## src/rtl/instr_fetch.sv

```systemverilog
// Multi-cycle fetch stage: PC, instruction register and opcode expansion for the control decoder.
// Three cycles per instruction (FETCH, DECODE, EXEC). A stall holds EXEC and everything it presents.
module instr_fetch #(
    parameter int PC_W = 8
) (
    input  logic            clk,
    input  logic            rst_n,
    output logic [PC_W-1:0] imem_addr,
    input  logic [31:0]     imem_rdata,
    input  logic            stall,
    input  logic            pc_we,
    input  logic            pc_mux,
    input  logic [PC_W-1:0] branch_target,
    output logic [26:0]     opcode,
    output logic [15:0]     imm,
    output logic [PC_W-1:0] pc_out,
    output logic            instr_valid,
    output logic            halted,
    output logic            illegal
);

    typedef struct packed {
        logic [4:0]  opc;
        logic [1:0]  x;
        logic [1:0]  y;
        logic [6:0]  rsvd;
        logic [15:0] imm;
    } instr_t;

    typedef enum logic [1:0] {
        FETCH  = 2'd0,
        DECODE = 2'd1,
        EXEC   = 2'd2,
        HALT   = 2'd3
    } state_t;

    localparam logic [4:0]      OPC_HALT      = 5'd31;
    localparam logic [4:0]      OPC_FIRST_BAD = 5'd23;
    localparam logic [PC_W-1:0] PC_ONE        = {{(PC_W-1){1'b0}}, 1'b1};

    state_t          state;
    logic [PC_W-1:0] pc;
    instr_t          ir;
    instr_t          rd;
    logic [22:0]     op;
    logic            unused_rsvd;

    assign rd          = imem_rdata;
    assign imem_addr   = pc;
    assign unused_rsvd = ^ir.rsvd;

    always_ff @(posedge clk) begin
        if (!rst_n) begin
            state       <= FETCH;
            pc          <= '0;
            ir          <= '0;
            illegal     <= 1'b0;
            instr_valid <= 1'b0;
            halted      <= 1'b0;
        end else begin
            case (state)
                FETCH: state <= DECODE;
                DECODE: begin
                    ir <= rd;
                    if (rd.opc == OPC_HALT) begin
                        state  <= HALT;
                        halted <= 1'b1;
                    end else begin
                        state       <= EXEC;
                        instr_valid <= 1'b1;
                        // Undefined opcodes still run as NOOP; the flag only records that one was seen.
                        if (rd.opc >= OPC_FIRST_BAD) begin
                            illegal <= 1'b1;
                        end
                    end
                end
                EXEC: begin
                    if (!stall) begin
                        if (pc_we) begin
                            pc <= pc_mux ? branch_target : pc + PC_ONE;
                        end
                        state       <= FETCH;
                        instr_valid <= 1'b0;
                    end
                end
                HALT: state <= HALT;
            endcase
        end
    end

    // opc k in 1..22 lights op[k-1]; everything else decodes to all-zero.
    always_comb begin
        op = '0;
        for (int k = 1; k <= 22; k++) begin
            if (ir.opc == 5'(k)) begin
                op[k-1] = 1'b1;
            end
        end
    end

    assign opcode = instr_valid ? {ir.x, ir.y, op} : 27'd0;
    assign imm    = instr_valid ? ir.imm : 16'd0;
    assign pc_out = instr_valid ? pc : '0;

endmodule

```

## config.mk

```make
export PLATFORM = ihp-sg13g2
export DESIGN_NAME = instr_fetch
export DESIGN_NICKNAME = d
export VERILOG_FILES = /design/src/rtl/instr_fetch.sv
export SDC_FILE = /design/constraint.sdc
export NUM_CORES = 1
export LEC_CHECK = 0
export BUFFER_PORTS_ARGS = -buffer_cell sg13g2_buf_2
export CELL_PAD_IN_SITES_DETAIL_PLACEMENT = 0
export CELL_PAD_IN_SITES_GLOBAL_PLACEMENT = 2
export CORE_MARGIN = 20
export CORE_UTILIZATION = 29
export CTS_BUF_LIST = sg13g2_buf_4 sg13g2_buf_8 sg13g2_buf_16
export DETAILED_ROUTE_END_ITERATION = 12
export PLACE_DENSITY = 0.92
export SLEW_MARGIN = 30
export SYNTH_ARGS = -nofsm -noshare
export SYNTH_HDL_FRONTEND = slang
export SYNTH_SLANG_ARGS = --single-unit
```

## constraint.sdc

```tcl
create_clock -name clk -period 1.15 [get_ports clk]
set_input_delay 0.23 -clock clk [delete_from_list [all_inputs] [get_ports clk]]
set_output_delay 0.23 -clock clk [all_outputs]
set_load 0.02 [all_outputs]
```

# [Word level (Yosys, flattened, before mapping)]
# Index checks and enable logic that the tools add are counted.
[word_totals] ff_bits=38 out_inout_bits=62
[classes] add_sub_neg=1 n_lt_le_gt_ge=1 n_eq_ne=28 n_mux=32 bitwise=2 reduce_logical=6
[op_table] operator="5-bit by 4-bit == test with 1-bit output (second input constant)" count=8
[op_table] operator="5-bit == test (second input constant)" count=8
[op_table] operator="27-bit 2-to-1 mux" count=1
[op_table] operator="1-bit 2-to-1 mux" count=25
[op_table] operator="5-bit by 3-bit == test with 1-bit output (second input constant)" count=4
[op_table] operator="16-bit 2-to-1 mux" count=1
[op_table] operator="8-bit 2-to-1 mux" count=2
[op_table] operator="5-bit by 2-bit == test with 1-bit output (second input constant)" count=2
[op_table] operator="3-bit AND reduction" count=3
[op_table] operator="8-bit by 1-bit adder with 8-bit output (second input constant)" count=1
[op_table] operator="2-bit one-hot mux with 4 select lines" count=1
[op_table] operator="5-bit by 1-bit == test with 1-bit output (second input constant)" count=1
[op_table] operator="5-bit greater-or-equal comparator (second input constant)" count=1
[op_table] operator="2-bit == test (second input constant)" count=2
[op_table] operator="2-bit inequality test (second input constant)" count=2
[op_table] operator="2-bit by 1-bit == test with 1-bit output (second input constant)" count=1
[op_table] operator="2-bit logical NOT" count=1
[op_table] operator="2-bit 2-to-1 mux" count=1
[op_table] operator="1-bit inverter" count=2
[op_table] operator="1-bit one-hot mux with 2 select lines" count=1
[op_table] operator="2-bit AND reduction" count=1
[op_table] operator="2-bit nonzero test" count=1

# [Logic depth before layout (Yosys ltp)]
# Gate-level depths: netlist of run 1.
[depth] ltp_word=3 depth_mapped=5 ltp_nobuf=4

# [Least setup slack after synthesis of run 1]
# Ideal clock, no wire load.
[synth_timing] kind="register to output" from="reg instr_valid" to="out opcode[11]" arrival_time_ns=0.849 required_ns=0.920 setup_slack_ns=0.071 stages_incl_launch_ff=5 path_cell_list="dfrbpq_1 -> buf_2 -> inv_1 -> or4_1 -> nor2_1"
[synth_between] elab_chain_cells=1
[synth_rtl] item="start, declared" line="17" text="output logic instr_valid,"
[synth_rtl] item="start signal, assigned" line="58" text="instr_valid <= 1'b0;"
[synth_rtl] item="start signal, assigned" line="70" text="instr_valid <= 1'b1;"
[synth_rtl] item="start signal, assigned" line="83" text="instr_valid <= 1'b0;"
[synth_rtl] item="27-bit 2-to-1 mux" line="101" text="assign opcode = instr_valid ? {ir.x, ir.y, op} : 27'd0;"
[synth_rtl] item="end, declared" line="14" text="output logic [26:0] opcode,"
# Every way passes these cells.

# [Worst setup path in the final report of run 1]
[layout_timing] from="reg ir[28] (netlist bit)" to="out opcode[3]"
[layout_between] elab_chain_cells=3
[layout_rtl] item="start, declared" line="43" text="instr_t ir;"
[layout_rtl] item="start signal, assigned" line="64" text="ir <= rd;"
[layout_rtl] item="5-bit by 3-bit == test with 1-bit output" line="95" text="if (ir.opc == 5'(k)) begin"
[layout_rtl] item="1-bit 2-to-1 mux" line="95"
[layout_rtl] item="27-bit 2-to-1 mux" line="101"
# Every way passes these cells.

==> results.md, run 1 <==
| Stage | Parameter | This run |
|---|---|---|
| clock tree | Hold-fix buffers, CTS | 0 |
| pwr | Power consumption | 2944 uW |
| synthesis | Cell count after synthesis | 275 |
| setup path | Data arrival time of the worst path | 920 ps |
| drt | Amount of wire on Metal3 after detailed routing | 3968 um |
| sta | Peak Freq | 0.8690 GHz |
| clock tree | Source-to-sink clock delay at the later pin of the worst-skew pair | 230 ps |
| global route | Antenna violations before repair | 0 |
| floorplan | Overall die height | 156.3 um |
| floorplan | Cell row count | 30 |
| setup path | Source of the worst register-to-register timing path | imem_addr[3] |
| global route | Largest net degree at the start of global routing | 9 |
| drt | Metal4 WL post-DR | 29 um |
| drt | Final routed wirelength across all metal layers | 9871 um |
| min path | Class of the worst hold path | primary input to flop |
| setup path | Max incr delay on CP | 230 ps |
| placement | Number of buffer cells added on primary ports | 98 |
| setup path | Slowest stage cell, crit path | sg13g2_or4_1 |
| sta | Worst Slack Setup Final | -0.7402 ps |
| setup path | Reg2reg setup slack | 130 ps |
| drt | DR WL/cell | 22.18 um |
| setup path | Category of the worst setup path launch point | flop |
| final layout | Synthesis-to-layout area growth | 42.13% |
| placement | Weighted congestion at the end of routability-driven global placement | 0.5192 |
| sta | Max-fanout violation count | 0 |
| clock tree | Clock tree sinks | 38 |
| setup path | Crit path kind | flop to primary output |
| drt | Number of DRC violations after detailed routing | 0 |
| clock tree | Maximum number of buffers from clock root to sink | 2 |
| status | Outcome | finished with violations |
| clock tree | CTS tree | done |
| synthesis | Yosys top cell by area | sg13g2_dfrbpq_1 |
| sta | Final Skew | 6.210 ps |
| sta | RSZ-0062 raised after global routing | true |
| drt | Iteration-0 DRC count of the detailed router | 78 |
| synthesis | Synth cell count leaders | sg13g2_dfrbpq_1, sg13g2_a21oi_1, sg13g2_nand2b_1 |
| min path | Sink of the worst hold path | ir[23] |
| pwr | LEAKAGE | 0.4911 uW |
| final layout | Post-route core utilization | 42.46% |
| setup path | Series of cell instances along the critical path | buf_1, or4_1, nor2_1, buf_2 |
| sta | Transition time of the tightest slew-check pin | 185.9 ps |
| placement | Placement-stage worst setup slack | 126.9 ps |
| final layout | Number of nets in the final layout | 490 |
| min path | Hold_sp | imem_rdata[23] |
| pwr | Pwr/cell area | 528.6 nW/um^2 |
| status | Failing checks | negative setup slack |
| clock tree | CTS buffer count | 9 |
| sta | Final worst path period share | 100.1% |
| synthesis | Prevailing post-synth register cell | sg13g2_dfrbpq_1 |
| floorplan | Floorplan die area | 24410 um^2 |
| synthesis | Sequential-to-total area share from yosys stat | 47.50% |
| synthesis | Number of synthesis warnings | 1 |
| sta | Worst slew slack as a fraction of its limit | 92.59% |
| synthesis | Synth top area share | 47.50% |
| clock tree | CTS clock-pin slew for the worst setup and hold paths | 50 ps |
| clock tree | CTS Root Cell | sg13g2_buf_4 |
| drt | Routed Antenna Nets | 0 |
| pwr | IR drop worst, VDD | 6.060 mV |
| setup path | Setup crit start | ir[28] |
| final layout | Fraction of layout instances using a drive strength above 1 | 31.46% |
| setup path | Data required time of the worst path | 920 ps |
| synthesis | FF+latch count, synth | 38 |
| drt | Number of detailed-route iterations in the first pass | 4 |
| clock tree | Level count of the clock H-tree | 3 |
| synthesis | Area of the mapped netlist | 3919 um^2 |
| placement | Detailed Place HPWL | 7837 um |
| sta | Final-layout worst hold slack | 166.2 ps |
| min path | Worst hold path stage count | 3 |
| global route | Grt ovf | 0 |
| floorplan | Core Area | 13120 um^2 |
| floorplan | Die W | 156.3 um |
| global route | Vias in the first global route | 2301 |
| setup path | Category of the worst setup path capture point | primary output |
| sta | Number of hold-slack violations in the final timing report | 0 |
| floorplan | Initial Utilization | 29.88% |
| sta | Final setup violation count | 1 |
| flow run | Max-capacitance violation count | 0 |
| drt | WL Metal2 | 5873 um |
| global route | Overall fraction of global-route tracks in use | 5.522% |
| setup path | Worst reg2reg path endpoint | imem_addr[7] |
| setup path | Top fanout value on the critical path | 4 |
| synthesis | Number of distinct library cells after synthesis | 28 |
| global route | Wire length of the first global-routing pass | 14930 um |
| floorplan | Count of pins on the block boundary | 107 |
| setup path | Number of cells on the worst reg-to-reg path | 4 |
| synthesis | Average footprint of a synthesized cell | 14.25 um^2 |
| sta | Final worst path period need | 1151 ps |
| synthesis | Most repeated cell in the gate-level netlist after synthesis | sg13g2_dfrbpq_1 |
| drt | Via count | 2220 |
| floorplan | Number of tap cells added at floorplan | 0 |
| final layout | Count of inserted antenna diode cells | 0 |
| sta | Pins over their slew limit | 0 |
| synthesis | Top post-synthesis cells by area | sg13g2_dfrbpq_1, sg13g2_a21oi_1, sg13g2_nand2b_1 |
| drt | Via count normalized by instance count | 4.989 |
## flip-flops by register name, summed over array words and instances (netlist names)
signal	flops
halted	1
illegal	1
imem_addr	8
instr_valid	1
ir	25
state	2
## cells in the final DEF, fill, tap and decap left out, types with 2 or more instances in the layout
cell	count
sg13g2_and2_1	27
sg13g2_nor2_2	9
sg13g2_inv_1	11
sg13g2_o21ai_1	13
sg13g2_dfrbpq_2	6
sg13g2_buf_1	29
sg13g2_buf_8	5
sg13g2_nor2_1	20
sg13g2_nor2b_1	4
sg13g2_nor3_1	6
sg13g2_buf_2	98
sg13g2_a21oi_1	37
sg13g2_nor4_1	3
sg13g2_nand2b_1	32
sg13g2_buf_4	15
sg13g2_or3_1	2
sg13g2_dfrbpq_1	32
sg13g2_a221oi_1	3
sg13g2_and3_1	2
sg13g2_nand2_1	31
sg13g2_nand3_1	7
sg13g2_tiehi	38
sg13g2_nand4_1	2
## how the worst max path moves through the flow
stage and end:
2_1_floorplan opcode[11], 3_3_place_gp imem_addr[0], 3_5_place_dp imem_addr[0], 4_1_cts opcode[9], 5_1_grt opcode[1], 6_report opcode[3]
## critical path, delay by kind of cell (launching register included)
family | cells | cell delay (ps)
and+or+nand+nor | 2 | 310
buffers and inverters | 2 | 210
DFF | 1 | 190
## power breakdown
| group | internal (uW) | switching [uW] |
|---|---|---|
| logic | 200 | 205 |
| clock network | 292 | 310 |
| registers | 1900 | 41.8 |
| total | 2390 | 556 |
## final cells by class
type	instances	area (um^2)
repair buffers	138	1305
flip-flops and latches	38	1872
tie cells	39	283.0
multi-input cells	209	1909
inverters	10	59.88
clock inverters	2	10.89
fillers	860	7548
clock buffers	9	130.6
## layer usage
layer,part of all wire [%],track usage (%),vias up
Metal1,-,-,1238
Metal2,59,15.07,974
Metal3,40,7.900,8
Metal4,0.29,0,0
Metal5,0,0,-
## per-stage QoR
step,setup TNS [ps],std cells,cell area (um^2)
2_1_floorplan,0,312,4188
3_3_place_gp,0,423,5207
3_5_place_dp,0,423,5207
4_1_cts,-18.55,444,5458
5_1_grt,-1179,445,5570
6_report,-0.7402,445,5570
## repair_timing
action | in CTS | in global routing
setup buffers | 10 | 2
resized for setup | 12 | 19
pin swaps | 6 | 9
setup endpoints to repair | 34 | 37
## cells by family (layout without fill, tap and decap cells)
logic type	Yosys count	in the layout	share of synthesized area, %
buffers and inverters	26	159	4.583
other	2	39	0.3704
XOR/XNOR	1	1	0.3704
AND/OR/NAND/NOR	154	154	34.21
AO/OA/AOI/OAI	54	54	12.96
flip-flops	38	38	47.50
(Power assumes the default switching activity.)
==> inputs of run 2 (changes only) <==
--- a/config.mk
+++ b/config.mk
@@ -5,11 +5,12 @@
 export SDC_FILE = /design/constraint.sdc
 export NUM_CORES = 1
 export LEC_CHECK = 0
+export ABC_AREA = 1
 export BUFFER_PORTS_ARGS = -buffer_cell sg13g2_buf_2
 export CELL_PAD_IN_SITES_DETAIL_PLACEMENT = 0
 export CELL_PAD_IN_SITES_GLOBAL_PLACEMENT = 2
 export CORE_MARGIN = 20
-export CORE_UTILIZATION = 29
+export CORE_UTILIZATION = 28
 export CTS_BUF_LIST = sg13g2_buf_4 sg13g2_buf_8 sg13g2_buf_16
 export DETAILED_ROUTE_END_ITERATION = 12
 export PLACE_DENSITY = 0.92
==> run 2 against run 1 <==
  * The run still ends with negative setup slack unresolved
  * Cell area grew 11%
  * Worst hold slack lost 5.8 ps
  * Via count grew 3.6%
  * Critical path depth grew 2
  * Setup slack lost 93 ps
  * Synthesized area shrank 0.60%
  * Sequential share of layout area shrank 3.4 points
  * Synthesized cell count grew 7.6%
  * Utilization grew 4.0 points
  * Clock-buffer cell count is the same
  * Largest power group unchanged
==> results.md, run 2 <==
| Stage | Parameter | This run | Delta |
|---|---|---|---|
| status | Outcome | finished with violations |  |
| status | Failing checks | negative setup slack |  |
| pwr | Pwr/cell area | 506.5 nW/um^2 | -4.2% |
| drt | Via count | 2300 | +3.6% |
| pwr | IR drop worst, VDD | 5.231 mV | -14% |
| synthesis | Number of synthesis warnings | 1 | unchanged |
| synthesis | Synth cell count leaders | sg13g2_inv_1, sg13g2_nand2_1, sg13g2_a21oi_1, sg13g2_dfrbpq_1, sg13g2_o21ai_1 |  |
| sta | Pins over their slew limit | 0 | unchanged |
| final layout | Most used cells in the layout excluding fill and tap cells | sg13g2_buf_2, sg13g2_inv_1, sg13g2_a21oi_1, sg13g2_tiehi, sg13g2_o21ai_1 |  |
| min path | Class of the worst hold path | primary input to flop |  |
| setup path | Number of buffers and inverters on the critical path | 3 | +1 |
| synthesis | Top post-synthesis cells by area | sg13g2_dfrbpq_1, sg13g2_inv_1, sg13g2_a21oi_1 |  |
| setup path | Data required time of the worst path | 920 ps | about the same |
| global route | Wire length of the first global-routing pass | 15330 um | +2.7% |
| synthesis | Average footprint of a synthesized cell | 13.16 um^2 | -7.7% |
| final layout | Total area of multi-input combinational cells | 1720 um^2 | -9.9% |
| sta | Final worst path period share | 108.1% | +8.1 points |
| sta | Peak Freq | 0.8041 GHz | -7.5% |
| clock tree | Source-to-sink clock delay at the later pin of the worst-skew pair | 230 ps | about the same |
| pwr | LEAKAGE | 0.4836 uW | -1.5% |
| clock tree | Maximum number of buffers from clock root to sink | 2 | unchanged |
| synthesis | Most repeated cell in the gate-level netlist after synthesis | sg13g2_inv_1 |  |
| sta | Final setup violation count | 23 | +22 |
| sta | Max-fanout violation count | 0 | unchanged |
| synthesis | Number of distinct library cells after synthesis | 25 | -11% |
| placement | Post-Place Cell Area | 5135 um^2 | -1.4% |
| drt | WL Metal2 | 5797 um | -1.3% |
| setup path | Top fanout value on the critical path | 3 | -1 |
| setup path | Series of cell instances along the critical path | inv_4, nor2_2, nand3_1, buf_1, nor3_2, buf_2 |  |
| final layout | Leading cell type in the layout, fill and taps excluded | sg13g2_buf_2 |  |
| drt | Iteration-0 DRC count of the detailed router | 63 | -19% |
| sta | Final-layout setup total negative slack | -818.6 ps | -817.8 ps |
| clock tree | CTS clock-pin slew for the worst setup and hold paths | 40 ps | about the same |
| synthesis | Sequential-to-total area share from yosys stat | 47.79% | +0.29 points |
| clock tree | Level count of the clock H-tree | 3 | unchanged |
| sta | RSZ-0062 raised after global routing | true |  |
| setup path | Max incr delay on CP | 200 ps | -30 ps |
| synthesis | Yosys top cell by area | sg13g2_dfrbpq_1 |  |
| floorplan | Cell row count | 30 | unchanged |
| placement | Placement-stage worst setup slack | 59.44 ps | -67.45 ps |
| clock tree | Clock tree sinks | 38 | unchanged |
| drt | Routed Antenna Nets | 0 | unchanged |
| final layout | Fraction of layout instances using a drive strength above 1 | 43.52% | +12 points |
| setup path | Category of the worst setup path capture point | primary output |  |
| floorplan | Initial Utilization | 29.21% | -0.66 points |
| final layout | Fill cells | 851 | -1.0% |
| clock tree | CTS Root Cell | sg13g2_buf_4 |  |
| placement | Number of buffer cells added on primary ports | 98 | unchanged |
| placement | Weighted congestion at the end of routability-driven global placement | 0.5244 | +1.0% |
| setup path | Category of the worst setup path launch point | flop |  |
| global route | Antenna violations before repair | 0 | unchanged |
| floorplan | Core Area | 13340 um^2 | +1.7% |
| final layout | Post-route core utilization | 46.48% | +4.0 points |
| final layout | Max reg flops | 25 | unchanged |
| flow run | Max-capacitance violation count | 0 | unchanged |
| sta | Worst Slack Setup Final | -93.62 ps | -92.88 ps |
| setup path | Slowest stage cell, crit path | sg13g2_dfrbpq_2 |  |
| final layout | FF+latch area | 1872 um^2 | unchanged |
| synthesis | Prevailing post-synth register cell | sg13g2_dfrbpq_1 |  |
| sta | Final worst path period need | 1244 ps | +92.88 ps |
| placement | Detailed Place HPWL | 7863 um | +0.33% |
| final layout | Number of nets in the final layout | 516 | +5.3% |
| sta | Worst slew slack as a fraction of its limit | 91.55% | -1.0 points |
| setup path | Crit path kind | flop to primary output |  |
| final layout | Synthesis-to-layout area growth | 59.11% |  |
| drt | Final routed wirelength across all metal layers | 10450 um | +5.8% |
| global route | Largest net degree at the start of global routing | 9 | unchanged |
| clock tree | CTS buffer count | 9 | unchanged |
| global route | Overall fraction of global-route tracks in use | 5.554% | +0.032 points |
| setup path | Data arrival time of the worst path | 1010 ps | +90 ps |
| drt | Metal4 WL post-DR | 90 um | +210% |
| floorplan | Number of tap cells added at floorplan | 0 | unchanged |
| global route | Vias in the first global route | 2412 | +4.8% |
| floorplan | Count of pins on the block boundary | 107 | unchanged |
| drt | DR WL/cell | 22.18 um | about the same |
| global route | Grt ovf | 0 | unchanged |
| drt | Number of DRC violations after detailed routing | 0 | unchanged |
| floorplan | Overall die height | 158.0 um | +1.1% |
| synthesis | FF+latch count, synth | 38 | unchanged |
| synthesis | Synth top area share | 47.79% | +0.29 points |
| sta | Number of hold-slack violations in the final timing report | 0 | unchanged |
| clock tree | CTS tree | done |  |
| final layout | Summed area of non-filler cells in the final layout | 6198 um^2 | +11% |
| sta | Final Skew | 2.989 ps | -3.221 ps |
| pwr | Power consumption | 3139 uW | +6.6% |
| drt | Via count normalized by instance count | 4.883 | -2.1% |
| synthesis | Cell count after synthesis | 296 | +7.6% |
| floorplan | Floorplan die area | 24950 um^2 | +2.2% |
| final layout | Largest register by flop count | ir |  |
| setup path | Cell type group with the largest total delay on the critical path | simple AND/OR/NAND/NOR gates |  |
| sta | Transition time of the tightest slew-check pin | 211.9 ps | +26.05 ps |
| drt | Number of detailed-route iterations in the first pass | 4 | unchanged |
| final layout | Count of inserted antenna diode cells | 0 | unchanged |
| drt | Amount of wire on Metal3 after detailed routing | 4560 um | +15% |
| floorplan | Die W | 158.0 um | +1.1% |
| clock tree | Hold-fix buffers, CTS | 0 | unchanged |
| synthesis | Area of the mapped netlist | 3896 um^2 | -0.60% |
## run 2: cell families (layout without fill, tap and decap cells)
logic type / after synthesis / after routing / synth area share (%)
other: 2 / 39 / 0.3726
AO/OA/AOI/OAI: 77 / 77 / 18.44
AND/OR/NAND/NOR: 94 / 94 / 20.12
flip-flops: 38 / 38 / 47.79
buffers and inverters: 85 / 223 / 13.27
## run 2: stage by stage
step	std cells	hold slack (ps)
2_1_floorplan	333	300.1
3_3_place_gp	442	286.8
3_5_place_dp	442	288.4
4_1_cts	465	150.1
5_1_grt	471	130.0
6_report	471	160.5
## run 2: cell type report
| type | instances | area share, % |
|---|---|---|
| clock buffers | 9 | 2.108 |
| clock inverters | 2 | 0.1756 |
| inverters | 70 | 7.201 |
| multi-input cells | 171 | 27.75 |
| flip-flops and latches | 38 | 30.21 |
| tie cells | 39 | 4.567 |
| repair buffers | 142 | 27.99 |
## run 2: worst paths after layout
kind | startpoint | endpoint | slack [ps] | depth (start not counted)
max reg2reg | state[0] | ir[9] | 140 | 6
max | ir[29] | opcode[21] | -90 | 6
min | imem_rdata[14] | ir[14] | 160 | 3
min reg2reg | illegal | illegal | 300 | 2
## run 2: repair_timing
action | in CTS | in global routing
resized for setup | 29 | 86
endpoints found under the hold margin | 0 | 0
setup endpoints to repair | 45 | 49
setup buffers | 12 | 7
pin swaps | 7 | 4
## run 2: where the power goes
part	internal, uW	switching (uW)
logic	247	295
clock network	292	310
registers	1940	58.2
total	2480	664
## run 2: metal layers
layer / vias up / track usage (%) / part of all wire, %
Metal1: 1275 / - / -
Metal4: 0 / 0 / 0.86
Metal2: 1005 / 13.87 / 55
Metal3: 20 / 8.900 / 44
Metal5: - / 0 / 0
## run 2: worst register-to-register path: cells and delay by family, from the launching register on
kind	cells	stage delay, ps
AO/OA/AOI/OAI	2	140
buffers and inverters	3	390
flip-flops	1	190
AND/OR/NAND/NOR	1	180
==> inputs of run 3 (changes only) <==
==> constraint.sdc (replaced) <==
create_clock -name clk -period 1.15 [get_ports clk]
set_input_delay 0.0575 -clock clk [delete_from_list [all_inputs] [get_ports clk]]
set_output_delay 0.0575 -clock clk [all_outputs]
set_load 0.02 [all_outputs]
==> run 3 against run 2 <==
  * The run now ends clean
  * Non-clock buffer count grew 9
  * Fmax grew 15%
  * Total power shrank 3.2%
  * Global-route usage shrank 0.23 points
  * Critical endpoint is now instr_valid
  * Sequential power is essentially flat
  * Largest cell class unchanged
==> results.md, run 3 (synthesis gave the netlist of run 2 again) <==
| Stage | Parameter | This run | Delta |
|---|---|---|---|
| setup path | Series of cell instances along the critical path | dlygate4sd3_1, buf_2, nand4_1, o21ai_1, nand2_1, nand2_1, nand2_1, a21oi_1 |  |
| final layout | Most used cells in the layout excluding fill and tap cells | sg13g2_buf_2, sg13g2_inv_1, sg13g2_nand2_1 |  |
| floorplan | Count of pins on the block boundary | 107 | unchanged |
| final layout | Number of nets in the final layout | 525 | +1.7% |
| sta | Pins over their slew limit | 0 | unchanged |
| floorplan | Floorplan die area | 24950 um^2 | unchanged |
| floorplan | Initial Utilization | 29.21% | unchanged |
| sta | Final worst path period share | 93.98% | -14 points |
| setup path | Crit path kind | primary input to flop |  |
| pwr | Pwr/cell area | 529.2 nW/um^2 | +4.5% |
| setup path | Top fanout value on the critical path | 3 | unchanged |
| setup path | Cell type group with the largest total delay on the critical path | buffers and inverters |  |
| sta | Worst slew slack as a fraction of its limit | 91.47% | about the same |
| drt | Routed Antenna Nets | 0 | unchanged |
| clock tree | CTS buffer count | 9 | unchanged |
| pwr | IR drop worst, VDD | 5.364 mV | +2.5% |
| sta | Final setup violation count | 0 | -100% |
| floorplan | Cell row count | 30 | unchanged |
| final layout | Synthesis-to-layout area growth | 47.46% |  |
| setup path | Data required time of the worst path | 1250 ps | +330 ps |
| final layout | Count of inserted antenna diode cells | 0 | unchanged |
| clock tree | CTS Root Cell | sg13g2_buf_4 |  |
| clock tree | Level count of the clock H-tree | 3 | unchanged |
| pwr | LEAKAGE | 0.5013 uW | +3.7% |
| final layout | Fraction of layout instances using a drive strength above 1 | 28.13% | -15 points |
| clock tree | CTS tree | done |  |
| placement | Count of placed standard cells including taps | 441 | -0.23% |
| setup path | Max incr delay on CP | 360 ps | +160 ps |
| placement | Weighted congestion at the end of routability-driven global placement | 0.5224 | -0.38% |
| flow run | Max-capacitance violation count | 0 | unchanged |
| placement | Placement-stage worst setup slack | 189.2 ps | +129.7 ps |
| setup path | Number of buffers and inverters on the critical path | 2 | -1 |
| setup path | Category of the worst setup path capture point | flop |  |
| global route | Antenna violations before repair | 0 | unchanged |
| drt | Final routed wirelength across all metal layers | 9770 um | -6.5% |
| sta | Final worst path period need | 1081 ps | -162.9 ps |
| sta | Number of hold-slack violations in the final timing report | 0 | unchanged |
| drt | Via count | 2290 | -0.43% |
| sta | Peak Freq | 0.9253 GHz | +15% |
| min path | Class of the worst hold path | primary input to flop |  |
| sta | Final-layout setup total negative slack | 0 ps | +818.6 ps |
| placement | Detailed Place HPWL | 7828 um | -0.45% |
| floorplan | Overall die height | 158.0 um | unchanged |
| drt | Iteration-0 DRC count of the detailed router | 106 | +68% |
| global route | Largest net degree at the start of global routing | 9 | unchanged |
| setup path | Slowest stage cell, crit path | sg13g2_dlygate4sd3_1 |  |
| setup path | Critical path's most frequent cell | sg13g2_nand2_1 |  |
| floorplan | Number of tap cells added at floorplan | 0 | unchanged |
| clock tree | Maximum number of buffers from clock root to sink | 2 | unchanged |
| global route | Wire length of the first global-routing pass | 14830 um | -3.2% |
| floorplan | Core Area | 13340 um^2 | unchanged |
| sta | Worst Slack Setup Final | 69.25 ps | +162.9 ps |
| global route | Vias in the first global route | 2400 | -0.50% |
| setup path | Data arrival time of the worst path | 1180 ps | +170 ps |
| final layout | Max reg flops | 25 | unchanged |
| clock tree | Source-to-sink clock delay at the later pin of the worst-skew pair | 230 ps | about the same |
| final layout | Leading cell type in the layout, fill and taps excluded | sg13g2_buf_2 |  |
| final layout | Post-route core utilization | 43.07% | -3.4 points |
| drt | DR WL/cell | 20.35 um | -8.2% |
| global route | Grt ovf | 0 | unchanged |
| final layout | Largest register by flop count | ir |  |
| sta | Final Skew | 3.526 ps | +0.5370 ps |
| final layout | Final standard cell count with taps included and fillers excluded | 480 | +1.9% |
| drt | Number of detailed-route iterations in the first pass | 4 | unchanged |
| sta | Transition time of the tightest slew-check pin | 213.9 ps | +1.986 ps |
| global route | Overall fraction of global-route tracks in use | 5.326% | -0.23 points |
| clock tree | CTS clock-pin slew for the worst setup and hold paths | 40 ps | about the same |
| setup path | Category of the worst setup path launch point | primary input |  |
| drt | Number of DRC violations after detailed routing | 0 | unchanged |
| clock tree | Clock tree sinks | 38 | unchanged |
| placement | Number of buffer cells added on primary ports | 98 | unchanged |
| drt | Via count normalized by instance count | 4.771 | -2.3% |
| floorplan | Die W | 158.0 um | unchanged |
| status | Outcome | finished clean |  |
| sta | Max-fanout violation count | 0 | unchanged |
==> run 3: cell types whose count changed in the layout (fill, tap and decap cells not counted), moves of 11 or more <==
cell,delta
sg13g2_buf_1,-11
sg13g2_buf_2,+21
sg13g2_buf_8,-22
sg13g2_dlygate4sd3_1,+23
sg13g2_inv_1,+23
sg13g2_inv_2,-19
sg13g2_nand2_1,+22
sg13g2_nand2_2,-22
sg13g2_nor3_1,+16
sg13g2_nor3_2,-16
==> run 3: final timing paths <==
path	from	endpoint	slack [ps]	cells past startpoint
worst min-delay path	branch_target[0]	imem_addr[0]	20	3
worst max register to register	imem_addr[2]	imem_addr[7]	170	7
worst max-delay path	imem_rdata[29]	instr_valid	70	8
worst min register to register	halted	halted	300	2
==> run 3: layout make-up <==
type                    count  area, um^2
clock buffers               9       130.6
clock inverters             2       10.89
fillers                   867        7591
inverters                  70       390.1
multi-input cells         171        1513
flip-flops and latches     38        1867
tie cells                  39       283.0
repair buffers            151        1550
==> run 3: per-stage QoR <==
stage	power, uW	hold WS (ps)	instance area [um^2]
final	3040	19.21	5744
after CTS	3058	4.542	5695
after global routing	3172	6.580	5744
after global placement	2388	222.8	5146
after detailed placement	2398	225.6	5146
after floorplan	2227	157.0	4164
==> run 3: per-layer routing <==
| metal | global-route usage, % | wire, um | vias to the layer above |
|---|---|---|---|
| Metal1 | - | - | 1295 |
| Metal2 | 13.35 | 5274 | 967 |
| Metal3 | 8.498 | 4386 | 28 |
| Metal4 | 0 | 109 | 0 |
| Metal5 | 0 | 0 | - |
==> run 3: report_power, final <==
part	internal [uW]	switching, uW	total [uW]
Combinational	204	248	452
Sequential	1930	54.2	1990
Clock	292	307	599
Total	2430	609	3040
==> run 3: repair_timing <==
action | 4_1_cts | 5_1_grt
endpoints found under the hold margin | 23 | 0
hold buffers | 23 | 0
pin swaps | 3 | 2
resized for setup | 2 | 10
setup endpoints to repair | 9 | 36
setup buffers | 2 | 3
==> run 3: worst register-to-register path, stage by stage (launching register included) <==
cell and delay [ps]:
sg13g2_dfrbpq_1 240, sg13g2_nand3_1 160, sg13g2_nor3_2 150, sg13g2_nand3_1 90, sg13g2_nand2_1 60, sg13g2_nand2_2 50
sg13g2_nand2b_1 40, sg13g2_nor2b_1 80
